This design was run with a modified .lib file in place of the original IHP SG13G2 PDK's. Gate delays, capacitances and power were changed (see the excerpt below), so these are not the results of the original IHP SG13G2. The PDK's .lef, .gds and wire RC files are unchanged.

<file path="config.mk">
export PLATFORM = ihp-sg13g2
export DESIGN_NAME = reward_packer_flat
export DESIGN_NICKNAME = d
export VERILOG_FILES = /design/src/rtl/reward_packer_if.sv /design/src/rtl/reward_packer.sv /design/src/flat_wrapper.sv
export SDC_FILE = /design/constraint.sdc
export NUM_CORES = 1
export LEC_CHECK = 0
export ABC_CLOCK_PERIOD_IN_PS = 2000
export BUFFER_PORTS_ARGS = -buffer_cell sg13g2_buf_4
export CAP_MARGIN = 40
export CORE_MARGIN = 20
export CORE_UTILIZATION = 45
export CTS_CLUSTER_DIAMETER = 200
export CTS_CLUSTER_SIZE = 5
export DETAILED_ROUTE_END_ITERATION = 7
export LIB_FILES = /design/modified/sg13g2_stdcell_typ_1p20V_25C.lib
export PLACE_DENSITY = 0.68
export SLEW_MARGIN = 5
export SYNTH_ARGS = -nofsm -noshare
export SYNTH_HDL_FRONTEND = slang
export SYNTH_SLANG_ARGS = --single-unit
</file>
<file path="constraint.sdc">
create_clock -name clk -period 2 [get_ports clk]
set_clock_uncertainty 0.1 [all_clocks]
set_input_delay 0.6 -clock clk [delete_from_list [all_inputs] [get_ports clk]]
set_output_delay 0.6 -clock clk [all_outputs]
set_load 0.02 [all_outputs]
</file>
<file path="src/rtl/reward_packer_if.sv">
//------------------------------------------------------------------------------
// reward_packer_if
// Word-stream transmit interface from the reward packer to the radio layer.
//
// Handshake: a word transfers on a rising clk edge when tx_valid && tx_ready.
// While tx_valid is high and tx_ready is low, tx_data and tx_last are held
// stable. Once a packet starts, tx_valid stays high until its last word
// (tx_last) has transferred.
//
// Signals:
//   tx_data   master->slave  packet word
//   tx_valid  master->slave  tx_data holds a valid word
//   tx_last   master->slave  current word is word 7 of the packet
//   tx_ready  slave->master  receiver accepts the word this cycle
//------------------------------------------------------------------------------
`timescale 1ns/1ps
interface reward_packer_if #(
    parameter int WORD_WIDTH = 16
);
    logic [WORD_WIDTH-1:0] tx_data;
    logic                  tx_valid;
    logic                  tx_last;
    logic                  tx_ready;

    modport master (
        output tx_data,
        output tx_valid,
        output tx_last,
        input  tx_ready
    );

    modport slave (
        input  tx_data,
        input  tx_valid,
        input  tx_last,
        output tx_ready
    );
endinterface

</file>
<file path="src/rtl/reward_packer.sv">
//------------------------------------------------------------------------------
// reward_packer
// Queues every transmit trigger a node sees (HB ripple, INV ripple, CH INV,
// MR/CHT timer expiry, data/SOS forward, own data/SOS), picks the highest
// priority pending one, snapshots the node info into an 8-word packet and
// streams it over the tx word interface.
//
// Ports:
//   clk, rst           clock; synchronous active-high reset
//   en                 launch enable (triggers still queue while low)
//   rx_valid/rx_type/rx_hopsFromCH/iAmDestination  filtered received packet
//   form_start         cluster formation strobe
//   have_data          own data strobe
//   role, low_E        CH flag, low-energy flag
//   myNodeID..nextHop  node info words
//   tx                 word stream (master side)
//   busy               high in LATCH/SEND/DONE
//   reward_done        one-cycle pulse after a packet completes
//   dbg_state          current FSM state
//------------------------------------------------------------------------------
`timescale 1ns/1ps
module reward_packer #(
    parameter int                    WORD_WIDTH   = 16,
    parameter int                    MAX_INV_HOPS = 4,
    parameter int                    MR_TIMEOUT   = 15,
    parameter int                    CHT_TIMEOUT  = 15,
    parameter logic [WORD_WIDTH-1:0] SINK_ID      = '0,
    parameter logic [WORD_WIDTH-1:0] BCAST_ID     = '1
) (
    input  logic                  clk,
    input  logic                  rst,
    input  logic                  en,
    input  logic                  rx_valid,
    input  logic [2:0]            rx_type,
    input  logic [WORD_WIDTH-1:0] rx_hopsFromCH,
    input  logic                  iAmDestination,
    input  logic                  form_start,
    input  logic                  have_data,
    input  logic                  role,
    input  logic                  low_E,
    input  logic [WORD_WIDTH-1:0] myNodeID,
    input  logic [WORD_WIDTH-1:0] myEnergy,
    input  logic [WORD_WIDTH-1:0] myQValue,
    input  logic [WORD_WIDTH-1:0] hopsFromSink,
    input  logic [WORD_WIDTH-1:0] chosenCH,
    input  logic [WORD_WIDTH-1:0] nextHop,
    reward_packer_if.master       tx,
    output logic                  busy,
    output logic                  reward_done,
    output logic [1:0]            dbg_state
);
    localparam int TMAX = (MR_TIMEOUT > CHT_TIMEOUT) ? MR_TIMEOUT : CHT_TIMEOUT;
    localparam int TW   = (TMAX < 2) ? 1 : $clog2(TMAX + 1);

    localparam logic [2:0] T_HB   = 3'b000;
    localparam logic [2:0] T_INV  = 3'b010;
    localparam logic [2:0] T_MR   = 3'b011;
    localparam logic [2:0] T_CHT  = 3'b100;
    localparam logic [2:0] T_DATA = 3'b101;
    localparam logic [2:0] T_SOS  = 3'b110;

    // Pending-bit indices; lower index = higher priority.
    localparam int P_HB    = 0;
    localparam int P_INV   = 1;
    localparam int P_CHINV = 2;
    localparam int P_MR    = 3;
    localparam int P_CHT   = 4;
    localparam int P_FWD   = 5;
    localparam int P_OWN   = 6;

    typedef enum logic [1:0] {S_IDLE, S_LATCH, S_SEND, S_DONE} state_t;

    state_t                state, state_nxt;
    logic [6:0]            pend, set_vec, sel;
    logic                  hb_lock;
    logic [WORD_WIDTH-1:0] inv_hops, inv_hops_inc;
    logic [TW-1:0]         timer;
    logic                  timer_expire;
    logic [2:0]            fwd_type;
    logic [WORD_WIDTH-1:0] pkt [8];
    logic [2:0]            widx;
    logic [2:0]            pkt_type;
    logic [WORD_WIDTH-1:0] pkt_dst, pkt_w7, route_dst;

    // A form_start in the same cycle reloads the timer and swallows the expiry.
    assign timer_expire = (timer == TW'(1)) && !form_start;
    assign inv_hops_inc = (rx_hopsFromCH == '1) ? '1 : rx_hopsFromCH + 1'b1;
    assign route_dst    = (hopsFromSink == WORD_WIDTH'(1)) ? SINK_ID : nextHop;
    // Isolate the lowest set bit = highest-priority pending trigger.
    assign sel          = pend & (~pend + 7'd1);

    always_comb begin
        set_vec          = '0;
        set_vec[P_HB]    = rx_valid && (rx_type == T_HB) && !hb_lock;
        set_vec[P_INV]   = rx_valid && (rx_type == T_INV) &&
                           (rx_hopsFromCH < WORD_WIDTH'(MAX_INV_HOPS));
        set_vec[P_CHINV] = form_start && role;
        set_vec[P_MR]    = timer_expire && !role;
        set_vec[P_CHT]   = timer_expire && role;
        set_vec[P_FWD]   = rx_valid && ((rx_type == T_DATA) || (rx_type == T_SOS)) &&
                           iAmDestination;
        set_vec[P_OWN]   = have_data;
    end

    // Packet header fields for the trigger being launched.
    always_comb begin
        pkt_type = T_HB;
        pkt_dst  = BCAST_ID;
        pkt_w7   = '0;
        if (sel[P_INV]) begin
            pkt_type = T_INV;
            pkt_w7   = inv_hops;
        end else if (sel[P_CHINV]) begin
            pkt_type = T_INV;
        end else if (sel[P_MR]) begin
            pkt_type = T_MR;
            pkt_dst  = chosenCH;
        end else if (sel[P_CHT]) begin
            pkt_type = T_CHT;
        end else if (sel[P_FWD]) begin
            pkt_type = fwd_type;
            pkt_dst  = route_dst;
        end else if (sel[P_OWN]) begin
            pkt_type = low_E ? T_SOS : T_DATA;
            pkt_dst  = route_dst;
        end
    end

    // State register
    always_ff @(posedge clk) begin
        if (rst) state <= S_IDLE;
        else     state <= state_nxt;
    end

    // Next-state logic. IDLE looks at this cycle's triggers too so a trigger
    // reaches LATCH on the same edge that sets its pending bit.
    always_comb begin
        state_nxt = state;
        unique case (state)
            S_IDLE:  if (en && ((|pend) || (|set_vec))) state_nxt = S_LATCH;
            S_LATCH: state_nxt = S_SEND;
            S_SEND:  if (tx.tx_ready && (widx == 3'd7)) state_nxt = S_DONE;
            S_DONE:  state_nxt = S_IDLE;
            default: state_nxt = S_IDLE;
        endcase
    end

    // Datapath: pending bits, locks, timer, snapshot and word index.
    always_ff @(posedge clk) begin
        if (rst) begin
            pend     <= '0;
            hb_lock  <= 1'b0;
            inv_hops <= '0;
            timer    <= '0;
            fwd_type <= T_DATA;
            widx     <= '0;
            for (int i = 0; i < 8; i++) pkt[i] <= '0;
        end else begin
            // A new trigger in the LATCH cycle wins over the clear and re-pends.
            if (state == S_LATCH) pend <= (pend & ~sel) | set_vec;
            else                  pend <= pend | set_vec;

            if (set_vec[P_HB])                        hb_lock <= 1'b1;
            else if (rx_valid && (rx_type == T_DATA)) hb_lock <= 1'b0;

            if (set_vec[P_INV]) inv_hops <= inv_hops_inc;

            if (form_start)        timer <= role ? TW'(CHT_TIMEOUT) : TW'(MR_TIMEOUT);
            else if (timer != '0)  timer <= timer - TW'(1);

            if (set_vec[P_FWD]) fwd_type <= rx_type;

            if (state == S_LATCH) begin
                widx   <= '0;
                pkt[0] <= {{(WORD_WIDTH-3){1'b0}}, pkt_type};
                pkt[1] <= myNodeID;
                pkt[2] <= pkt_dst;
                pkt[3] <= myEnergy;
                pkt[4] <= myQValue;
                pkt[5] <= hopsFromSink;
                pkt[6] <= chosenCH;
                pkt[7] <= pkt_w7;
            end else if ((state == S_SEND) && tx.tx_ready) begin
                widx <= widx + 3'd1;
            end
        end
    end

    // Outputs
    always_comb begin
        tx.tx_valid = (state == S_SEND);
        tx.tx_data  = (state == S_SEND) ? pkt[widx] : '0;
        tx.tx_last  = (state == S_SEND) && (widx == 3'd7);
        busy        = (state != S_IDLE);
        reward_done = (state == S_DONE);
        dbg_state   = state;
    end
endmodule
</file>
<file path="src/flat_wrapper.sv">
// flat-port wrapper written by rule: the top's interface ports become plain ports
module reward_packer_flat 
#(
    parameter int                    WORD_WIDTH   = 16,
    parameter int                    MAX_INV_HOPS = 4,
    parameter int                    MR_TIMEOUT   = 15,
    parameter int                    CHT_TIMEOUT  = 15,
    parameter logic [WORD_WIDTH-1:0] SINK_ID      = '0,
    parameter logic [WORD_WIDTH-1:0] BCAST_ID     = '1
)
  (clk, rst, en, rx_valid, rx_type, rx_hopsFromCH, iAmDestination, form_start, have_data, role, low_E, myNodeID, myEnergy, myQValue, hopsFromSink, chosenCH, nextHop, busy, reward_done, dbg_state, tx_tx_data, tx_tx_valid, tx_tx_last, tx_tx_ready);
  reward_packer_if #(.WORD_WIDTH(WORD_WIDTH)) tx_i ();
  input  logic clk;
  input  logic rst;
  input  logic en;
  input  logic rx_valid;
  input  logic [2:0] rx_type;
  input  logic [WORD_WIDTH-1:0] rx_hopsFromCH;
  input  logic iAmDestination;
  input  logic form_start;
  input  logic have_data;
  input  logic role;
  input  logic low_E;
  input  logic [WORD_WIDTH-1:0] myNodeID;
  input  logic [WORD_WIDTH-1:0] myEnergy;
  input  logic [WORD_WIDTH-1:0] myQValue;
  input  logic [WORD_WIDTH-1:0] hopsFromSink;
  input  logic [WORD_WIDTH-1:0] chosenCH;
  input  logic [WORD_WIDTH-1:0] nextHop;
  output logic busy;
  output logic reward_done;
  output logic [1:0] dbg_state;
  output wire logic [$bits(tx_i.tx_data)-1:0] tx_tx_data;
  output wire logic [$bits(tx_i.tx_valid)-1:0] tx_tx_valid;
  output wire logic [$bits(tx_i.tx_last)-1:0] tx_tx_last;
  input wire logic [$bits(tx_i.tx_ready)-1:0] tx_tx_ready;
  assign tx_tx_data = tx_i.tx_data;
  assign tx_tx_valid = tx_i.tx_valid;
  assign tx_tx_last = tx_i.tx_last;
  assign tx_i.tx_ready = tx_tx_ready;
  reward_packer #(.WORD_WIDTH(WORD_WIDTH), .MAX_INV_HOPS(MAX_INV_HOPS), .MR_TIMEOUT(MR_TIMEOUT), .CHT_TIMEOUT(CHT_TIMEOUT), .SINK_ID(SINK_ID), .BCAST_ID(BCAST_ID)) u_core (.clk(clk), .rst(rst), .en(en), .rx_valid(rx_valid), .rx_type(rx_type), .rx_hopsFromCH(rx_hopsFromCH), .iAmDestination(iAmDestination), .form_start(form_start), .have_data(have_data), .role(role), .low_E(low_E), .myNodeID(myNodeID), .myEnergy(myEnergy), .myQValue(myQValue), .hopsFromSink(hopsFromSink), .chosenCH(chosenCH), .nextHop(nextHop), .tx(tx_i), .busy(busy), .reward_done(reward_done), .dbg_state(dbg_state));
endmodule
</file>
<file path="ihp-sg13g2_excerpts/config.mk">
# Excerpt of ihp-sg13g2/config.mk
# The design's config.mk overrides what is set with ?=.
export DONT_USE_CELLS += \
sg13g2_lgcp_1 \
sg13g2_sighold \
sg13g2_slgcp_1 \
sg13g2_dfrbp_2
export MIN_ROUTING_LAYER    ?= Metal2
export MAX_ROUTING_LAYER    ?= Metal5
</file>
<file path="ihp-sg13g2_excerpts/tech.lef">
# Excerpt of ihp-sg13g2/lef/sg13g2_tech.lef
LAYER Metal1
  TYPE ROUTING ;
  DIRECTION HORIZONTAL ;
  PITCH 0.42 ;
  WIDTH 0.16 ;
END Metal1
LAYER Metal2
  TYPE ROUTING ;
  DIRECTION VERTICAL ;
  PITCH 0.48 ;
  WIDTH 0.20 ;
END Metal2
LAYER Metal3
  TYPE ROUTING ;
  DIRECTION HORIZONTAL ;
  PITCH 0.42 ;
  WIDTH 0.20 ;
END Metal3
LAYER Metal4
  TYPE ROUTING ;
  DIRECTION VERTICAL ;
  PITCH 0.48 ;
  WIDTH 0.20 ;
END Metal4
LAYER Metal5
  TYPE ROUTING ;
  DIRECTION HORIZONTAL ;
  PITCH 0.42 ;
  WIDTH 0.20 ;
END Metal5
# Excerpt of ihp-sg13g2/lef/sg13g2_stdcell.lef
SITE CoreSite
  CLASS CORE ;
  SIZE 0.48 BY 3.78 ;
END CoreSite
</file>
<file path="ihp-sg13g2_excerpts/setRC.tcl">
# Excerpt of ihp-sg13g2/setRC.tcl
# kohm/um and pF/um, for estimates until the routed wires are extracted.
set_layer_rc -layer Metal2 -resistance 2.53519E-03 -capacitance 1.69121E-04
set_layer_rc -layer Metal3 -resistance 1.54329E-03 -capacitance 1.82832E-04
set_layer_rc -layer Metal4 -resistance 6.31424E-04 -capacitance 1.66454E-04
set_layer_rc -layer Metal5 -resistance 6.84051E-04 -capacitance 8.57431E-05
set_wire_rc -signal -resistance 2.07259E-03 -capacitance 1.73072E-04
set_wire_rc -clock -resistance 2.48603E-03 -capacitance 1.44812E-04
</file>
<file path="ihp-sg13g2_excerpts/modified/cells.lib">
/* modified .lib: these are not the original PDK's values */
/* Excerpt of the modified library that the flow read. Cells: for some kinds of gate, the type with
   the most total area after synthesis (run 1). Some cells of the worst setup path after layout (run
   1) are included. Some of that path's arcs have their delay table, with only the index points near
   the path's slews and loads. Where several tables fit an arc's edges, the slowest sets its delay;
   tables that set no delay on this path are left out. Further tables are examples, with their first
   few index points only. Other cells, attributes and tables are omitted. */
/* /design/modified/sg13g2_stdcell_typ_1p20V_25C.lib (modified) */
library (sg13g2_stdcell_typ_1p20V_25C) {
  delay_model : table_lookup;
  capacitive_load_unit (1,pf);
  leakage_power_unit : "1pW";
  time_unit : "1ns";
  voltage_unit : "1V";
  nom_voltage : 1.2;
  power_lut_template (POWER_7x7ds1) {
    variable_1 : input_transition_time;
    variable_2 : total_output_net_capacitance;
  }
  lu_table_template (TIMING_DELAY_7x7ds1) {
    variable_1 : input_net_transition;
    variable_2 : total_output_net_capacitance;
  }
  power_lut_template (passive_POWER_7x1ds1) {
    variable_1 : input_transition_time;
  }
  cell (sg13g2_a21oi_1) {
    area : 9.072;
    cell_leakage_power : 104.174;
    pin (Y) {
      direction : "output";
      function : "!((A1*A2)+B1)";
      internal_power () {
        related_pin : "B1";
        rise_power (POWER_7x7ds1) {
          index_1 ("0.0186, 0.0966, 0.174");
          index_2 ("0.001, 0.0234, 0.039");
          values ( \
            "0.00238116, 0.00285625, 0.00281243", \
            "0.00231805, 0.00259201, 0.00264301", \
            "0.00248156, 0.00251073, 0.00257391" \
          );
        }
      }
    }
    pin (A1) {
      direction : "input";
      capacitance : 0.00406879;
      rise_capacitance : 0.00403099;
      fall_capacitance : 0.00410659;
    }
    pin (A2) {
      direction : "input";
      capacitance : 0.00411681;
      rise_capacitance : 0.00417936;
      fall_capacitance : 0.00405427;
    }
    pin (B1) {
      direction : "input";
      capacitance : 0.00388569;
      rise_capacitance : 0.00398088;
      fall_capacitance : 0.00379052;
    }
  }
  cell (sg13g2_a221oi_1) {
    area : 14.5152;
    pin (Y) {
      direction : "output";
      function : "!((A1*A2)+(B1*B2)+C1)";
      timing () {
        related_pin : "A1";
        timing_sense : negative_unate;
        timing_type : combinational;
        when : "(A2 * B1 * !B2 * !C1)";
        cell_rise (TIMING_DELAY_7x7ds1) {
          index_1 ("0.0186, 0.0966, 0.174");
          index_2 ("0.001, 0.0234");
          values ( \
            "0.14737, 0.424143", \
            "0.186489, 0.466164", \
            "0.213639, 0.497839" \
          );
        }
      }
    }
    pin (A1) {
      direction : "input";
      capacitance : 0.00400484;
      rise_capacitance : 0.00397069;
      fall_capacitance : 0.004039;
    }
    pin (A2) {
      direction : "input";
      capacitance : 0.00405333;
      rise_capacitance : 0.00411853;
      fall_capacitance : 0.00398816;
    }
    pin (B1) {
      direction : "input";
      capacitance : 0.00394812;
      rise_capacitance : 0.00393688;
      fall_capacitance : 0.00395935;
    }
    pin (B2) {
      direction : "input";
      capacitance : 0.0040778;
      rise_capacitance : 0.00416509;
      fall_capacitance : 0.00399052;
    }
    pin (C1) {
      direction : "input";
      capacitance : 0.00385547;
      rise_capacitance : 0.00396005;
      fall_capacitance : 0.00375088;
    }
  }
  cell (sg13g2_and2_1) {
    area : 9.072;
    cell_leakage_power : 100.455;
    pin (X) {
      direction : "output";
      function : "(A*B)";
      timing () {
        related_pin : "A";
        timing_sense : positive_unate;
        timing_type : combinational;
        cell_rise (TIMING_DELAY_7x7ds1) {
          index_1 ("0.0186, 0.0966");
          index_2 ("0.001, 0.0234, 0.039");
          values ( \
            "0.0563529, 0.11482, 0.151967", \
            "0.0837141, 0.143008, 0.180091" \
          );
        }
      }
    }
    pin (A) {
      direction : "input";
      capacitance : 0.00315277;
      rise_capacitance : 0.00315502;
      fall_capacitance : 0.00315052;
    }
    pin (B) {
      direction : "input";
      capacitance : 0.00314479;
      rise_capacitance : 0.00321098;
      fall_capacitance : 0.0030786;
    }
  }
  cell (sg13g2_buf_1) {
    area : 7.2576;
    cell_leakage_power : 115.833;
    pin (X) {
      direction : "output";
      function : "A";
      timing () {
        related_pin : "A";
        timing_sense : positive_unate;
        timing_type : combinational;
        cell_rise (TIMING_DELAY_7x7ds1) {
          index_1 ("0.0186, 0.0966, 0.174");
          index_2 ("0.001, 0.0234");
          values ( \
            "0.0402577, 0.0934052", \
            "0.0672092, 0.120875", \
            "0.0840683, 0.138331" \
          );
        }
      }
    }
    pin (A) {
      direction : "input";
      capacitance : 0.00224076;
      rise_capacitance : 0.0022698;
      fall_capacitance : 0.00221171;
    }
  }
  cell (sg13g2_buf_4) {
    area : 14.5152;
    pin (X) {
      direction : "output";
      function : "A";
      timing () {
        related_pin : "A";
        timing_sense : positive_unate;
        timing_type : combinational;
        cell_fall (TIMING_DELAY_7x7ds1) {
          index_1 ("0.0966, 0.174");
          index_2 ("0.001, 0.0936");
          values ( \
            "0.0808745, 0.133695", \
            "0.100865, 0.155375" \
          );
        }
      }
    }
    pin (A) {
      direction : "input";
      capacitance : 0.00366513;
      rise_capacitance : 0.00382061;
      fall_capacitance : 0.00350966;
    }
  }
  cell (sg13g2_buf_8) {
    area : 23.5872;
    pin (X) {
      direction : "output";
      function : "A";
      timing () {
        related_pin : "A";
        timing_sense : positive_unate;
        timing_type : combinational;
        cell_rise (TIMING_DELAY_7x7ds1) {
          index_1 ("0.0186, 0.0966");
          index_2 ("0.001, 0.1872");
          values ( \
            "0.045255, 0.104256", \
            "0.0758796, 0.135833" \
          );
        }
      }
    }
    pin (A) {
      direction : "input";
      capacitance : 0.00848012;
      rise_capacitance : 0.00862176;
      fall_capacitance : 0.00833849;
    }
  }
  cell (sg13g2_dfrbpq_1) {
    area : 48.9888;
    cell_leakage_power : 336.941;
    pin (Q) {
      direction : "output";
      function : "IQ";
    }
    pin (CLK) {
      direction : "input";
      capacitance : 0.00404373;
      rise_capacitance : 0.00433525;
      fall_capacitance : 0.00370363;
      internal_power () {
        rise_power (passive_POWER_7x1ds1) {
          index_1 ("0.0186, 0.0966");
          values ( \
            "0.00784323, 0.00756895" \
          );
        }
      }
    }
    pin (D) {
      direction : "input";
      capacitance : 0.00207265;
      rise_capacitance : 0.00205791;
      fall_capacitance : 0.00208739;
    }
    pin (RESET_B) {
      direction : "input";
      capacitance : 0.00742652;
      rise_capacitance : 0.00744102;
      fall_capacitance : 0.00741443;
    }
    ff (IQ,IQN) {
      clear : "RESET_B'";
      clocked_on : "CLK";
      next_state : "D";
    }
  }
  cell (sg13g2_dfrbpq_2) {
    area : 50.8032;
    pin (Q) {
      direction : "output";
      function : "IQ";
      timing () {
        related_pin : "CLK";
        timing_sense : non_unate;
        timing_type : rising_edge;
        cell_rise (TIMING_DELAY_7x7ds1) {
          index_1 ("0.0186, 0.0966");
          index_2 ("0.001, 0.0468, 0.078");
          values ( \
            "0.162455, 0.232068, 0.27432", \
            "0.198877, 0.268481, 0.310702" \
          );
        }
      }
    }
    pin (CLK) {
      direction : "input";
      capacitance : 0.00405743;
      rise_capacitance : 0.00434944;
      fall_capacitance : 0.00371674;
    }
    pin (D) {
      direction : "input";
      capacitance : 0.00207799;
      rise_capacitance : 0.00206346;
      fall_capacitance : 0.00209253;
    }
    pin (RESET_B) {
      direction : "input";
      capacitance : 0.00749085;
      rise_capacitance : 0.00750598;
      fall_capacitance : 0.00747825;
    }
    ff (IQ,IQN) {
      clear : "RESET_B'";
      clocked_on : "CLK";
      next_state : "D";
    }
  }
  cell (sg13g2_inv_1) {
    area : 5.4432;
    cell_leakage_power : 51.0326;
    pin (Y) {
      direction : "output";
      function : "!(A)";
      timing () {
        related_pin : "A";
        timing_sense : negative_unate;
        timing_type : combinational;
        cell_rise (TIMING_DELAY_7x7ds1) {
          index_1 ("0.0186, 0.0966, 0.174");
          index_2 ("0.001, 0.0234");
          values ( \
            "0.0172743, 0.0713134", \
            "0.0334601, 0.106998", \
            "0.0415458, 0.135265" \
          );
        }
      }
    }
    pin (A) {
      direction : "input";
      capacitance : 0.00381371;
      rise_capacitance : 0.00388254;
      fall_capacitance : 0.00374489;
    }
  }
  cell (sg13g2_mux2_1) {
    area : 18.144;
    pin (X) {
      direction : "output";
      function : "(!S*A0)+(S*A1)";
      timing () {
        related_pin : "S";
        timing_sense : negative_unate;
        timing_type : combinational;
        when : "(A0 * !A1)";
        cell_fall (TIMING_DELAY_7x7ds1) {
          index_1 ("0.0186, 0.0966");
          index_2 ("0.001, 0.0234");
          values ( \
            "0.135835, 0.20059", \
            "0.168552, 0.233237" \
          );
        }
      }
    }
    pin (A0) {
      direction : "input";
      capacitance : 0.00372594;
      rise_capacitance : 0.00378283;
      fall_capacitance : 0.00366903;
    }
    pin (A1) {
      direction : "input";
      capacitance : 0.00386538;
      rise_capacitance : 0.00392205;
      fall_capacitance : 0.00380871;
    }
    pin (S) {
      direction : "input";
      capacitance : 0.00676742;
      rise_capacitance : 0.00682943;
      fall_capacitance : 0.0067054;
    }
  }
  cell (sg13g2_mux4_1) {
    area : 38.1024;
    cell_leakage_power : 320.833;
    pin (X) {
      direction : "output";
      function : "(A0*(!S0*!S1))+(A1*(S0*!S1))+(A2*(!S0*S1))+(A3*(S0*S1))";
    }
    pin (A0) {
      direction : "input";
      capacitance : 0.00372842;
      rise_capacitance : 0.00378668;
      fall_capacitance : 0.00367015;
    }
    pin (A1) {
      direction : "input";
      capacitance : 0.00369805;
      rise_capacitance : 0.00375274;
      fall_capacitance : 0.00364338;
    }
    pin (A2) {
      direction : "input";
      capacitance : 0.00372661;
      rise_capacitance : 0.00378255;
      fall_capacitance : 0.00367066;
    }
    pin (A3) {
      direction : "input";
      capacitance : 0.00380937;
      rise_capacitance : 0.00386374;
      fall_capacitance : 0.00375497;
    }
    pin (S0) {
      direction : "input";
      capacitance : 0.0110534;
      rise_capacitance : 0.0131731;
      fall_capacitance : 0.00893365;
    }
    pin (S1) {
      direction : "input";
      capacitance : 0.00672419;
      rise_capacitance : 0.00679822;
      fall_capacitance : 0.00665015;
    }
  }
  cell (sg13g2_nand2_1) {
    area : 7.2576;
    cell_leakage_power : 46.31;
    pin (Y) {
      direction : "output";
      function : "!(A*B)";
      timing () {
        related_pin : "A";
        timing_sense : negative_unate;
        timing_type : combinational;
        cell_rise (TIMING_DELAY_7x7ds1) {
          index_1 ("0.0186, 0.0966");
          index_2 ("0.001, 0.0234");
          values ( \
            "0.0206734, 0.0790429", \
            "0.0397721, 0.117857" \
          );
        }
      }
      internal_power () {
        related_pin : "B";
        rise_power (POWER_7x7ds1) {
          index_1 ("0.0186, 0.0966");
          index_2 ("0.001, 0.0234");
          values ( \
            "0.00184142, 0.0019807", \
            "0.00169741, 0.0018522" \
          );
        }
      }
    }
    pin (A) {
      direction : "input";
      capacitance : 0.00366513;
      rise_capacitance : 0.0037181;
      fall_capacitance : 0.00361216;
    }
    pin (B) {
      direction : "input";
      capacitance : 0.00378221;
      rise_capacitance : 0.00393196;
      fall_capacitance : 0.00363245;
    }
  }
  cell (sg13g2_nor3_1) {
    area : 9.072;
    cell_leakage_power : 59.903;
    pin (Y) {
      direction : "output";
      function : "!(A+B+C)";
    }
    pin (A) {
      direction : "input";
      capacitance : 0.00412504;
      rise_capacitance : 0.00406908;
      fall_capacitance : 0.00418099;
    }
    pin (B) {
      direction : "input";
      capacitance : 0.0041405;
      rise_capacitance : 0.00412733;
      fall_capacitance : 0.00415368;
    }
    pin (C) {
      direction : "input";
      capacitance : 0.0039713;
      rise_capacitance : 0.00407737;
      fall_capacitance : 0.00386524;
    }
  }
  cell (sg13g2_nor3_2) {
    area : 16.3296;
    pin (Y) {
      direction : "output";
      function : "!(A+B+C)";
      timing () {
        related_pin : "C";
        timing_sense : negative_unate;
        timing_type : combinational;
        cell_fall (TIMING_DELAY_7x7ds1) {
          index_1 ("0.174, 0.3294, 0.6408");
          index_2 ("0.001, 0.0468, 0.078");
          values ( \
            "0.0609175, 0.174941, 0.22413", \
            "0.0758454, 0.233122, 0.296004", \
            "0.0941105, 0.317799, 0.40419" \
          );
        }
      }
    }
    pin (A) {
      direction : "input";
      capacitance : 0.00789078;
      rise_capacitance : 0.00780066;
      fall_capacitance : 0.00798089;
    }
    pin (B) {
      direction : "input";
      capacitance : 0.00787997;
      rise_capacitance : 0.00787771;
      fall_capacitance : 0.00788221;
    }
    pin (C) {
      direction : "input";
      capacitance : 0.00763343;
      rise_capacitance : 0.00786812;
      fall_capacitance : 0.00739874;
    }
  }
  cell (sg13g2_o21ai_1) {
    area : 9.072;
    cell_leakage_power : 107.644;
    pin (Y) {
      direction : "output";
      function : "!((A1+A2)*B1)";
      timing () {
        related_pin : "A1";
        timing_sense : negative_unate;
        timing_type : combinational;
        cell_rise (TIMING_DELAY_7x7ds1) {
          index_1 ("0.0186, 0.0966");
          index_2 ("0.001, 0.0234, 0.039");
          values ( \
            "0.0949149, 0.31755, 0.469997", \
            "0.135395, 0.363565, 0.516414" \
          );
        }
      }
    }
    pin (A1) {
      direction : "input";
      capacitance : 0.00360756;
      rise_capacitance : 0.00370667;
      fall_capacitance : 0.00350844;
    }
    pin (A2) {
      direction : "input";
      capacitance : 0.00357444;
      rise_capacitance : 0.00377447;
      fall_capacitance : 0.00337442;
    }
    pin (B1) {
      direction : "input";
      capacitance : 0.0034343;
      rise_capacitance : 0.00353059;
      fall_capacitance : 0.00333801;
    }
  }
  cell (sg13g2_or4_1) {
    area : 14.5152;
    cell_leakage_power : 104.252;
    pin (X) {
      direction : "output";
      function : "(A+B+C+D)";
      timing () {
        related_pin : "A";
        timing_sense : positive_unate;
        timing_type : combinational;
        cell_rise (TIMING_DELAY_7x7ds1) {
          index_1 ("0.0186, 0.0966");
          index_2 ("0.001, 0.0234, 0.039");
          values ( \
            "0.0587685, 0.119356, 0.157797", \
            "0.0962481, 0.156703, 0.195157" \
          );
        }
      }
    }
    pin (A) {
      direction : "input";
      capacitance : 0.00258785;
      rise_capacitance : 0.00260102;
      fall_capacitance : 0.00257468;
    }
    pin (B) {
      direction : "input";
      capacitance : 0.00249715;
      rise_capacitance : 0.00253225;
      fall_capacitance : 0.00246206;
    }
    pin (C) {
      direction : "input";
      capacitance : 0.00246439;
      rise_capacitance : 0.00251537;
      fall_capacitance : 0.00241342;
    }
    pin (D) {
      direction : "input";
      capacitance : 0.00238229;
      rise_capacitance : 0.00248657;
      fall_capacitance : 0.00227801;
    }
  }
  cell (sg13g2_tiehi) {
    area : 7.2576;
    cell_leakage_power : 44.1302;
    pin (L_HI) {
      direction : "output";
      function : "1";
    }
  }
  cell (sg13g2_xnor2_1) {
    area : 14.5152;
    cell_leakage_power : 124.651;
    pin (Y) {
      direction : "output";
      function : "!(A^B)";
      timing () {
        related_pin : "A";
        timing_sense : non_unate;
        timing_type : combinational;
        cell_rise (TIMING_DELAY_7x7ds1) {
          index_1 ("0.0186, 0.0966");
          index_2 ("0.001, 0.0234, 0.039");
          values ( \
            "0.0587478, 0.201328, 0.298455", \
            "0.0884928, 0.23607, 0.333589" \
          );
        }
      }
    }
    pin (A) {
      direction : "input";
      capacitance : 0.00612775;
      rise_capacitance : 0.00616393;
      fall_capacitance : 0.00609157;
    }
    pin (B) {
      direction : "input";
      capacitance : 0.00554626;
      rise_capacitance : 0.00556947;
      fall_capacitance : 0.00552304;
    }
  }
}
</file>
Results with the modified .lib:
[Use of the excerpt's cells after synthesis (run 1)]
Cells by type
  dfrbpq_1: count 154, area 7544.3 sq um
  nand2_1: count 191, area 1386.2 sq um
  a21oi_1: count 117, area 1061.4 sq um
  mux4_1: count 19, area 723.9 sq um
  buf_1: count 55, area 399.2 sq um
  o21ai_1: count 44, area 399.2 sq um
  mux2_1: count 13, area 235.9 sq um
  a221oi_1: count 14, area 203.2 sq um
  nor3_1: count 21, area 190.5 sq um
  and2_1: count 20, area 181.4 sq um
  inv_1: count 27, area 147.0 sq um
  buf_4: count 4, area 58.1 sq um
  xnor2_1: count 3, area 43.5 sq um
  or4_1: count 2, area 29.0 sq um
  nor3_2: count 1, area 16.3 sq um
  tiehi: count 1, area 7.3 sq um
  other types (16): count 115, area 1135.0 sq um
  all cells: count 801, area 13761.4 sq um

[Slew, load and delay along the final worst setup path (run 1)]
With extracted wires. A load is pins plus wire; the timer also models wire resistance, so a delay can differ from the table's value at that load.
Launch
  path type: flip-flop to output port
  clock arrival at the launching flip-flop: 0.2901 ns
Arc by arc
  dfrbpq_2: pins CLK->Q, edges rise->rise, wire delay to the input 0.0000 ns, input transition 0.0223 ns, load capacitance 0.0128 pF, arc delay 0.1821 ns, output arrival 0.4722 ns
  buf_8: pins A->X, edges rise->rise, wire delay to the input 0.0001 ns, input transition 0.0385 ns, load capacitance 0.0460 pF, arc delay 0.0673 ns, output arrival 0.5396 ns
  buf_1: pins A->X, edges rise->rise, wire delay to the input 0.0002 ns, input transition 0.0288 ns, load capacitance 0.0153 pF, arc delay 0.0777 ns, output arrival 0.6175 ns
  mux2_1: pins S->X, edges rise->fall, wire delay to the input 0.0001 ns, input transition 0.0569 ns, load capacitance 0.0089 pF, arc delay 0.1747 ns, output arrival 0.7923 ns
  a221oi_1: pins A1->Y, edges fall->rise, wire delay to the input 0.0001 ns, input transition 0.0497 ns, load capacitance 0.0128 pF, arc delay 0.3087 ns, output arrival 1.1011 ns
  nor3_2: pins C->Y, edges rise->fall, wire delay to the input 0.0002 ns, input transition 0.3016 ns, load capacitance 0.0207 pF, arc delay 0.1372 ns, output arrival 1.2385 ns
  buf_4: pins A->X, edges fall->fall, wire delay to the input 0.0006 ns, input transition 0.1006 ns, load capacitance 0.0242 pF, arc delay 0.0950 ns, output arrival 1.3340 ns
At the end point
  arrival: 1.3345 ns
  required time: 1.3000 ns
  path slack: -0.0345 ns

Results with the modified .lib:
==> metrics list, run 1 <==
- Final standard cell utilization of the core: 0.636
- Slowest Stage Delay on Critical Path: 0.31 ns
* Number of max-fanout violations in the final report: 1
- TritonCTS clock tree: done
- For hold timing, the worst endpoint is u_core.inv_hops[5]$_SDFFE_PP0P_.
- In this run the tool buffered the top-level ports with 146 buffer cells.
* Number of max-slew violations in the final report: 0
- Measured against its own limit, the worst slew margin works out to 0.780.
* CTS H-tree depth: 5
- Core outline area: 29700 sq um
- The die covers 46200 sq um.
- Clock insertion delay at the later pin of the skew report: 0.29 ns
* Seq/Total Area, Yosys: 0.548
- Post-Syn Instances: 801
* Clock-pin slew on the worst setup and hold paths: 0.02 ns
* Fin. Hold Viols: 0
- Net count reported at finish: 1305
* Residual DRC: 0
- Worst reg-to-reg setup slack: 0.41 ns
* Final weighted congestion in routability-driven placement: 0.548
- Across the whole layout, storage elements account for 7550 sq um.
* Arrival time reported for the critical path endpoint: 1.33 ns
* Global-route usage over all layers: 0.0911
* Avg Synthesized Cell Area: 17.2 sq um
- Total power draw: 6.35 mW
- For this block, the routed nets add up to 31100 microns of wire.
* FF+latch count, synth: 154
- Among cell families on the critical path, the largest total delay comes from compound AO/OA/AOI/OAI gates.
- Power per cell area: 336 nW/um^2
- Filler cells: 1535
* Final period demand of the worst path: 2.03 ns
- The floorplan step set the die height to 215 microns.
* Mean number of vias per cell: 5.47
* Pin count of the biggest net entering global routing: 17
- WP buf/inv: 3
- On the final layout, the worst hold slack is 0.161 ns.
- The worst register-to-register path begins at u_core.dbg_state[1]$_SDFFE_PP0P_.
- HPWL after detailed placement: 25100 microns
- The number of cells on the worst reg-to-reg path is 7.
* Cts hold-fix bufs: 0
- Number of vias in the routed layout: 6479
- R2r endpoint: u_core.pkt[6][11]$_SDFFCE_PP0P_
- Dividing the detail-routed wire length by the instance count gives 26.3 microns.
- Horiz. Die Dim: 215 microns
- Critical Path Fanout Max: 6
* Max Buffers Root-to-Sink: 3
* Gr ovfl total: 0
* Crit share post-route: 1.02
- Endpoint type of the worst setup path: output port
- The tree built by TritonCTS fans out to 154 sinks.
- In this run, CTS created clock tree buffers numbering 49.
- OpenSTA, run right after detailed placement, puts the worst setup slack at 0.0983 ns.
- Synthesized area: 13800 sq um
* Type of the worst min-delay path: reg2reg
* Number of distinct library cell variants in the gate-level netlist after synthesis: 32
- Slowest CP cell: sg13g2_a221oi_1
- Source of the worst hold timing path: u_core.inv_hops[5]$_SDFFE_PP0P_
* Min setup slack post-route: -0.0345 ns
- Transition time at the pin with the least slew margin: 0.552 ns
* First-pass DRT Iterations: 5
* Initial antenna violation count: 0
* Antenna Cells: 0
* CP cell instances: buf_8 > buf_1 > mux2_1 > a221oi_1 > nor3_2 > buf_4
- The detailed router finished its first iteration with 293 violations.
- Timing would allow up to 492 MHz.
- Summed over all cells, the static leakage comes to 629 nW.
* Standard-cell row count: 45
* Required time of the critical path: 1.30 ns
- The worst-case IR drop observed on VDD is 20.1 mV.
* Unrepaired setup endpoints after global routing: yes
- Worst setup path category: reg2out
- Tapcell Cnt: 0
- Total Neg Setup Slack: -0.0345 ns
- Fraction of final layout cells with drive strength greater than 1: 0.198
* Setup-violating endpoint count in the final report: 1
- From synthesis to final layout, the design area changed by 37.3%.
- The cell sitting at the root of the clock tree is a sg13g2_buf_8.
* Max-cap violation count: 0
* Hold Crit Depth: 1
- The via count of the first global-routing pass was 6906.
* Violated checks: max-fanout violations, negative setup slack
* First-pass GRT wire length: 47300 microns
* Initial cell density of the core: 0.463
* # IOs: 147
- STA classifies the critical path startpoint as a register.
- For this run, the number of Yosys warnings is 1.
- The flow ran to the end, but the final reports show violations.
- Post-DRT Antenna Nets: 0
- In the final layout, the multi-input gates occupy 5590 sq um.
-- layout by cell type (no fill, tap or decap), drive strengths merged --
master	synthesis	routed
buf	68	292
nand2	191	191
tiehi	1	154
dfrbpq	154	154
a21oi	117	117
o21ai	44	44
inv	27	33
nor2	22	22
nor3	22	22
a22oi	21	21
and2	20	20
mux4	19	19
nor2b	19	19
nand2b	15	15
a221oi	14	14
mux2	13	13
nor4	8	8
nand3	5	5
nand4	4	4
or2	3	3
xnor2	3	3
and4	2	2
or3	2	2
or4	2	2
nand3b	2	2
xor2	2	2
a21o	1	1
-- how the worst max path moves through the flow --
stage,depth (start not counted),slack (ns),start,endpoint
global placement,8,0.12,hopsFromSink[0],u_core.pkt[2][1]$_SDFFCE_PN0P_
finish,6,-0.03,register,tx_tx_data[14]
floorplan,5,0.21,register,tx_tx_data[10]
detailed placement,8,0.1,hopsFromSink[0],u_core.pkt[2][1]$_SDFFCE_PN0P_
global route,6,-0.09,register,tx_tx_data[14]
CTS,5,0.0002,register,tx_tx_data[0]
-- timing repair --
item	in CTS	in global routing
gates resized for setup	17	15
setup buffers	0	7
cloned	0	0
setup endpoints to repair	16	16
pin swaps	4	4
-- per-layer routing --
layer,GRT usage,up-vias,routed length (microns)
Metal5,0,-,0
Metal4,0.000289,0,551
Metal3,0.147,96,13900
Metal2,0.225,2873,16600
Metal1,-,3510,-
-- synth_stat cells --
cell type	instances	share of area
sg13g2_buf_1	55	0.029
sg13g2_or3_1	2	0.0018
sg13g2_nand3b_1	2	0.0018
sg13g2_buf_2	9	0.0059
sg13g2_nand3_1	5	0.0033
sg13g2_and4_1	2	0.0021
sg13g2_o21ai_1	44	0.029
sg13g2_nand4_1	4	0.0032
sg13g2_dfrbpq_1	154	0.55
sg13g2_a22oi_1	21	0.017
sg13g2_nor4_2	2	0.0032
sg13g2_a21oi_1	117	0.077
sg13g2_nand2b_1	15	0.0099
sg13g2_nor2_2	3	0.0024
sg13g2_nor4_1	6	0.0047
sg13g2_buf_4	4	0.0042
sg13g2_nand2_1	191	0.10
sg13g2_nor3_1	21	0.014
sg13g2_or2_1	3	0.0020
sg13g2_a21o_1	1	0.00092
sg13g2_mux4_1	19	0.053
sg13g2_xor2_1	2	0.0021
sg13g2_and2_1	20	0.013
sg13g2_nor2_1	19	0.010
sg13g2_tiehi	1	0.00053
sg13g2_a221oi_1	14	0.015
sg13g2_nor3_2	1	0.0012
sg13g2_xnor2_1	3	0.0032
sg13g2_inv_1	27	0.011
sg13g2_or4_1	2	0.0021
sg13g2_nor2b_1	19	0.013
sg13g2_mux2_1	13	0.017
-- layout make-up --
class,instances,area share
clock buffers,49,0.0796
clock inverters,6,0.00173
inverters,27,0.00778
multi-input cells,551,0.296
flip-flops and latches,154,0.400
tie cells,154,0.0592
repair buffers,243,0.156
-- where the power goes --
group | switching [mW] | total [mW] | internal [mW]
sequential | 0.0669 | 3.15 | 3.08
combinational | 0.341 | 0.528 | 0.187
clock | 1.20 | 2.68 | 1.48
total | 1.61 | 6.35 | 4.75
-- logic make-up (layout without fill, tap and decap cells) --
logic type,Yosys count,count (layout),synth area share
buffers and inverters,95,325,0.0498
flip-flops,154,154,0.548
AO/OA/AOI/OAI,197,197,0.138
XOR/XNOR,5,5,0.00527
other,1,154,0.000527
multiplexers,32,32,0.0697
AND/OR/NAND/NOR,317,317,0.188
-- sequential cells by signal, indices dropped and copies added, names as in the netlist, named ones only --
signal / cells
u_core.widx: 3
u_core.inv_hops: 16
u_core.hb_lock: 1
u_core.dbg_state: 2
u_core.pkt: 115
u_core.pend: 7
u_core.timer: 4
u_core.fwd_type: 3
-- metrics by stage --
step           instances  cell area (sq um)
6_report            1184              18900
3_3_place_gp        1122              17100
3_5_place_dp        1122              17100
2_1_floorplan        954              14900
5_1_grt             1184              18900
4_1_cts             1177              18800
No activity file was read; power rests on OpenSTA's default activity.
==> inputs of run 2 (changes only) <==
--- a/config.mk
+++ b/config.mk
@@ -15,6 +15,7 @@
 export DETAILED_ROUTE_END_ITERATION = 7
 export LIB_FILES = /design/modified/sg13g2_stdcell_typ_1p20V_25C.lib
 export PLACE_DENSITY = 0.68
+export SKIP_LAST_GASP = 1
 export SLEW_MARGIN = 5
 export SYNTH_ARGS = -nofsm -noshare
 export SYNTH_HDL_FRONTEND = slang
Results with the modified .lib:
==> run 2 against run 1 <==
The run still ends with max-fanout violations, negative setup slack unresolved. Sequential cell count did not move. Setup slack improved by 0.0049 ns. Register-to-register slack barely moved. Utilization barely moved. Die area did not move. Combinational power barely moved. Sequential power barely moved. Maximum frequency rose by 0.24%. Via count rose by 0.22%. First-iteration DRC count fell by 5.5%. Clock-buffer cell count did not move. Critical path type unchanged. Largest cell class unchanged. Highest routed layer unchanged.
==> metrics list, run 2 (synthesis results as in run 1) <==
- Compared with the post-synthesis result, the final layout area differs by 37.2%.
- For this run, the top clock speed supported by timing is 493 MHz.
- Residual DRC: 0
* Required time of the critical path: 1.30 ns
* Hold_ws: 0.161 ns
- The H-tree was split into 5 levels.
- The critical path is of the reg2out type.
- Run status: finished, violations left
- Via count of the first global-routing pass: 6906
- CP cell instances: buf_8 > buf_1 > mux2_1 > a221oi_1 > nor3_2 > buf_4
* Gr ovfl total: 0
- Number of stages on the worst setup path: 6
- Across the VDD grid, the largest voltage drop is 14.8 mV.
- Leaving out fill and tap cells, the most frequent cells in the layout are sg13g2_nand2_1 (191), sg13g2_tiehi (154), sg13g2_dfrbpq_1 (152).
* Min setup slack post-route: -0.0296 ns
- Max Buffers Root-to-Sink: 3
- In this run, CTS created clock tree buffers numbering 49.
- In the detailed route, the total length drawn on Metal3 is 13900 microns.
- Entering global routing, the biggest net connects 17 pins.
* Power per cell area: 336 nW/um^2
- Top Family by Delay on Critical Path: compound AO/OA/AOI/OAI gates
- On the critical path, the stage with the largest delay is an instance of sg13g2_a221oi_1.
- Amount of wire on Metal4 after detailed routing: 554 microns
- Total power draw: 6.35 mW
- In this run the tool buffered the top-level ports with 146 buffer cells.
* Filler cells: 1537
- Net count reported at finish: 1305
- At the end of routability-driven placement, the weighted congestion stood at 0.548.
* Clock insertion delay at the later pin of the skew report: 0.29 ns
- Standard-cell row count: 45
- For the worst flop-to-flop path, the logic depth is 7.
- Standby leakage power: 629 nW
- The number of max-fanout violations in the final report is 1.
- Initial antenna violation count: 0
* Clock-pin slew on the worst setup and hold paths: 0.02 ns
- At the pin with the least slew margin, the transition time is 0.551 ns.
* Crit start category: register
- First-pass GRT wire length: 47300 microns
- The critical path ends at tx_tx_data[14].
- In this run the top signal layer used is Metal4.
- Tapcell Cnt: 0
- Endpoint type of the worst setup path: output port
* Max-cap violation count: 0
- Most flop-heavy register: u_core.pkt
* Startpoint of the worst register-to-register path: u_core.dbg_state[1]$_SDFFE_PP0P_
* WP buf/inv: 3
* Horiz. Die Dim: 215 microns
- Post-DRT Antenna Nets: 0
- The core region is 29700 sq um.
* Fin. Hold Viols: 0
- Number of flip-flops under the largest register name: 115
- First-pass DRT Iterations: 5
* Antenna Cells: 0
* Setup-violating endpoint count in the final report: 1
- CTS placed an instance of sg13g2_buf_8 at the clock tree root.
* HPWL after detailed placement: 25100 microns
- Detailed-route wire length per cell: 26.3 microns
- Critical Path Fanout Max: 6
- For this block, the initial DRC count from the detailed router was 277.
- The checks that failed: max-fanout violations, negative setup slack.
- The initial utilization of the core area, before any placement, comes to 0.463.
- The setup check on the worst reg-to-reg path leaves a slack of 0.41 ns.
- Most common cell after layout, fill and taps aside: sg13g2_nand2_1
* R2r endpoint: u_core.pkt[6][11]$_SDFFCE_PP0P_
- Slowest Stage Delay on Critical Path: 0.31 ns
- Number of max-slew violations in the final report: 0
- Type of the worst min-delay path: reg2reg
- Dividing the final minimum period by the clock period gives 1.01.
- Final period demand of the worst path: 2.03 ns
- # IOs: 147
- Fraction of final layout cells with drive strength greater than 1: 0.197
* Metal2 Routed Length: 16600 microns
* Global-route usage over all layers: 0.0911
- Using the TritonRoute via totals, the vias-per-cell ratio works out to 5.48.
- Clock Sink Count: 154
* Unrepaired setup endpoints after global routing: yes
* Height of the die: 215 microns
- Die Outline Area: 46200 sq um
- TritonCTS built the clock tree.
- Arrival time reported for the critical path endpoint: 1.33 ns
* Regs by FF count: u_core.pkt x115, u_core.inv_hops x16, u_core.pend x7
- Final routed wirelength across all metal layers: 31100 microns
* Number of vias in the routed layout: 6493
* Max_slew headroom: 0.780
run 2: changes by cell type in the layout (fill, tap and decap cells not counted):
cell | previous run | this run
sg13g2_buf_1 | 76 | 77
sg13g2_buf_4 | 147 | 146
run 2: layer usage:
| metal | vias to the layer above | global-route usage |
|---|---|---|
| Metal1 | 3511 | - |
| Metal2 | 2882 | 0.225 |
| Metal3 | 100 | 0.147 |
| Metal4 | 0 | 0.000289 |
| Metal5 | - | 0 |
run 2: cell type report:
| cell class | instances | area, sq um | share of cell area |
|---|---|---|---|
| clock inverter | 6 | 32.7 | 0.00173 |
| timing repair buffer | 243 | 2950 | 0.156 |
| tie | 154 | 1120 | 0.0592 |
| multi-input combinational | 551 | 5590 | 0.296 |
| clock buffer | 49 | 1500 | 0.0797 |
| sequential | 154 | 7550 | 0.400 |
| inverter | 27 | 147 | 0.00778 |
run 2: power breakdown:
group          internal, mW  switching, mW
Sequential             3.08         0.0670
Combinational         0.187          0.341
Clock                  1.48           1.20
run 2: metrics by stage:
stage / area, sq um / setup TNS [ns] / worst slack, ns / cells / utilization
after detailed placement: 17100 / 0 / 0.0983 / 1122 / 0.577
after global placement: 17100 / 0 / 0.119 / 1122 / 0.577
after CTS: 18800 / 0 / 0.000186 / 1177 / 0.631
final: 18900 / -0.0296 / -0.0296 / 1184 / 0.635
after global routing: 18900 / -0.466 / -0.0936 / 1184 / 0.635
after floorplan: 14900 / 0 / 0.210 / 954 / -
run 2: how the worst min path moves through the flow:
stage / from / endpoint / slack, ns / cells after the start
after floorplan: u_core.inv_hops[10]$_SDFFE_PP0P_ / u_core.inv_hops[10]$_SDFFE_PP0P_ / 0.15 / 1
after global placement: u_core.inv_hops[8]$_SDFFE_PP0P_ / u_core.inv_hops[8]$_SDFFE_PP0P_ / 0.16 / 1
after detailed placement: u_core.inv_hops[6]$_SDFFE_PP0P_ / u_core.inv_hops[6]$_SDFFE_PP0P_ / 0.16 / 1
after CTS: u_core.inv_hops[5]$_SDFFE_PP0P_ / u_core.inv_hops[5]$_SDFFE_PP0P_ / 0.16 / 1
after global routing: u_core.inv_hops[11]$_SDFFE_PP0P_ / u_core.inv_hops[11]$_SDFFE_PP0P_ / 0.17 / 1
final: u_core.inv_hops[5]$_SDFFE_PP0P_ / u_core.inv_hops[5]$_SDFFE_PP0P_ / 0.16 / 1
run 2: what timing repair did:
| action | CTS | global route |
|---|---|---|
| resized for setup | 17 | 13 |
| setup buffers | 0 | 7 |
| setup endpoints to repair | 16 | 16 |
| pin swaps | 4 | 4 |
| hold buffers | 0 | 0 |
==> inputs of run 3 (changes only) <==
--- a/config.mk
+++ b/config.mk
@@ -10,6 +10,7 @@
 export CAP_MARGIN = 40
 export CORE_MARGIN = 20
 export CORE_UTILIZATION = 45
+export CTS_BUF_LIST = sg13g2_buf_16
 export CTS_CLUSTER_DIAMETER = 200
 export CTS_CLUSTER_SIZE = 5
 export DETAILED_ROUTE_END_ITERATION = 7
Results with the modified .lib:
==> run 3 against run 2 <==
The flow finishes with violations (max-fanout violations). Cell count decreased by 0.59%. Combinational power about the same. Power rose by 15%. Final area increased by 3.2%. Largest power group is now the clock network. Non-clock buffer count fell by 7. Sequential power about the same. Register-to-register slack barely moved. Utilization grew 2.1 points. Via count is essentially flat. First-iteration DRC count rose by 35%. Critical path depth fell by 1.
==> metrics list, run 3 (synthesis results as in run 1) <==
- Using the TritonRoute via totals, the vias-per-cell ratio works out to 5.52.
* Total Neg Setup Slack: 0 ns
- Layout-stage area growth over the synthesis result: 41.7%
* Sequential cell area: 7550 sq um
- The via count of the first global-routing pass was 6877.
* Number of max-slew violations in the final report: 0
* Number of flip-flops under the largest register name: 115
* Setup-violating endpoint count in the final report: 0
- Hold timing on the final database bottoms out at a slack of 0.160 ns.
* CP cell instances: nand2b_1 > buf_1 > buf_1 > nor3_1 > buf_4
- The worst setup path is launched from a register.
- The number of antenna violations at the first check in global routing came to 0.
* Unrepaired setup endpoints after global routing: yes
* R2r endpoint: u_core.pkt[2][5]$_SDFFCE_PN0P_
- Required time of the critical path: 1.30 ns
- Antenna Cells: 0
- Slowest CP cell: sg13g2_dfrbpq_1
- Non-filler cells, final: 1177
- The final reports fail on max-fanout violations.
- In this run the post-CTS setup repair buffer count came out at 0.
* Final weighted congestion in routability-driven placement: 0.548
* Post-DRT Antenna Nets: 0
- Transition time at the pin with the least slew margin: 0.597 ns
- Type of the worst min-delay path: reg2reg
* Filler cells: 1476
* # IOs: 147
* Worst Setup EP: tx_tx_data[10]
- Die Outline Area: 46200 sq um
- Initial cell density of the core: 0.463
- Critical Path Fanout Max: 8
- Core outline area: 29700 sq um
- Entering global routing, the biggest net connects 17 pins.
- Slowest Stage Delay on Critical Path: 0.23 ns
* Regs by FF count: u_core.pkt x115, u_core.inv_hops x16, u_core.pend x7
- Overall power consumption after layout is estimated at 7.28 mW.
- Highest-count cells in the layout ignoring fill and taps: sg13g2_nand2_1 (191), sg13g2_tiehi (154), sg13g2_dfrbpq_1 (152)
* CTS H-tree depth: 5
- After layout, the minimum clock period comes to 1.92 ns.
* Maximum clock rate: 521 MHz
- Net count reported at finish: 1298
- The routed layout has 6498 vias.
* Max Buffers Root-to-Sink: 3
* Depth of the worst register-to-register path: 6
- Across all register-to-register paths, the minimum setup slack is 0.40 ns.
- Max_slew headroom: 0.762
- For this block, the initial DRC count from the detailed router was 373.
* CP startpoint: u_core.dbg_state[1]$_SDFFE_PP0P_
- Residual DRC: 0
* Peak supply drop: 15.6 mV
- In this design, the critical path's most frequently occurring cell is sg13g2_buf_1.
- Final routed wirelength across all metal layers: 31300 microns
* Run status: finished, violations left
- By startpoint and endpoint, the worst setup path is classified as reg2out.
- Row generation in the floorplan step produced 45 rows.
* Height of the die: 215 microns
* DP Worst Slack: 0.0983 ns
* Clock-pin slew on the worst setup and hold paths: 0.02 ns
- In the finished design, the share of the clock period the worst path needs comes to 0.959.
* Root buffer selected by CTS: sg13g2_buf_16
- In this run the cell area measured after placement is 17100 sq um.
- Number of max-fanout violations in the final report: 1
* Post-route standard cell area excluding fillers: 19500 sq um
* Placed cells: 1122
- Max-cap violation count: 0
* Clock Sink Count: 154
* Gr ovfl total: 0
- Final standard cell utilization of the core: 0.656
* First-pass DRT Iterations: 4
* Fraction of final layout cells with drive strength greater than 1: 0.191
- Tapcell Cnt: 0
- Count of buffers inserted at the top-level ports: 146
- Global-route usage over all layers: 0.0917
- Multi-input logic area: 5550 sq um
- STA classifies the critical path endpoint as an output port.
- Leaving out fill and tap cells, the most frequent cell in the layout is sg13g2_nand2_1.
- At the later pin of the worst-skew pair, clock insertion delay measures 0.22 ns.
- TritonCTS clock tree: done
- Horiz. Die Dim: 215 microns
- In this run, CTS created clock tree buffers numbering 49.
* Power per cell area: 373 nW/um^2
- Startpoint of the worst register-to-register path: u_core.pend[0]$_SDFF_PP0_
- At the worst endpoint, the arrival time is 1.22 ns.
- The final number of hold-violating endpoints was 0.
- Ranked by flip-flop count, first place goes to u_core.pkt.
- First-pass GRT wire length: 47700 microns
- HPWL after detailed placement: 25100 microns
- Standby leakage power: 625 nW
- Detailed-route wire length per cell: 26.6 microns
- Across all setup checks in the final design, the least slack found is 0.0820 ns.
## run 3: changes by cell type in the layout (fill, tap and decap cells not counted)
cell and delta:
sg13g2_nor2b_2 -1, sg13g2_buf_1 -6, sg13g2_buf_16 +33, sg13g2_buf_4 +3
sg13g2_buf_8 -35, sg13g2_nor3_1 +3, sg13g2_nor3_2 -3, sg13g2_buf_2 -2
sg13g2_a21oi_1 +3, sg13g2_a21oi_2 -3, sg13g2_nor2b_1 +1
## run 3: layer usage
layer,wire (microns),part of all wire,GRT usage
Metal2,16700,0.53,0.229
Metal3,13800,0.44,0.146
Metal4,719,0.023,0
Metal5,41,0.0013,0
## run 3: final cells by class
cell class                      count  share of cell area
Clock buffer                       49               0.114
Clock inverter                      6             0.00168
Inverter                           27             0.00754
Multi-Input combinational cell    551               0.285
Sequential cell                   154               0.387
Tie cell                          154              0.0573
Timing Repair Buffer              236               0.148
## run 3: power by group
group          total (mW)  switching [mW]  internal (mW)
clock network        3.60            1.39           2.21
logic               0.526           0.340          0.186
registers            3.15          0.0676           3.09
## run 3: worst min-delay path by stage
| stage | slack (ns) | endpoint | cells past startpoint | start |
|---|---|---|---|---|
| after global routing | 0.17 | u_core.inv_hops[11]$_SDFFE_PP0P_ | 1 | u_core.inv_hops[11]$_SDFFE_PP0P_ |
| after global placement | 0.16 | u_core.inv_hops[8]$_SDFFE_PP0P_ | 1 | u_core.inv_hops[8]$_SDFFE_PP0P_ |
| final | 0.16 | u_core.inv_hops[11]$_SDFFE_PP0P_ | 1 | u_core.inv_hops[11]$_SDFFE_PP0P_ |
| after floorplan | 0.15 | u_core.inv_hops[10]$_SDFFE_PP0P_ | 1 | u_core.inv_hops[10]$_SDFFE_PP0P_ |
| after CTS | 0.16 | u_core.inv_hops[5]$_SDFFE_PP0P_ | 1 | u_core.inv_hops[5]$_SDFFE_PP0P_ |
| after detailed placement | 0.16 | u_core.inv_hops[6]$_SDFFE_PP0P_ | 1 | u_core.inv_hops[6]$_SDFFE_PP0P_ |
## run 3: worst max-delay path: cells and delay by family, from the launching register on
family,cells,cell delay [ns]
flops,1,0.23
buf+inv,3,0.47
simple gates,2,0.29
## run 3: timing repair
action / CTS / global route
endpoints found under the setup margin: 14 / 10
pin swaps: 3 / 5
hold endpoints to repair: 0 / 0
resized for setup: 11 / 10
hold buffers: 0 / 0
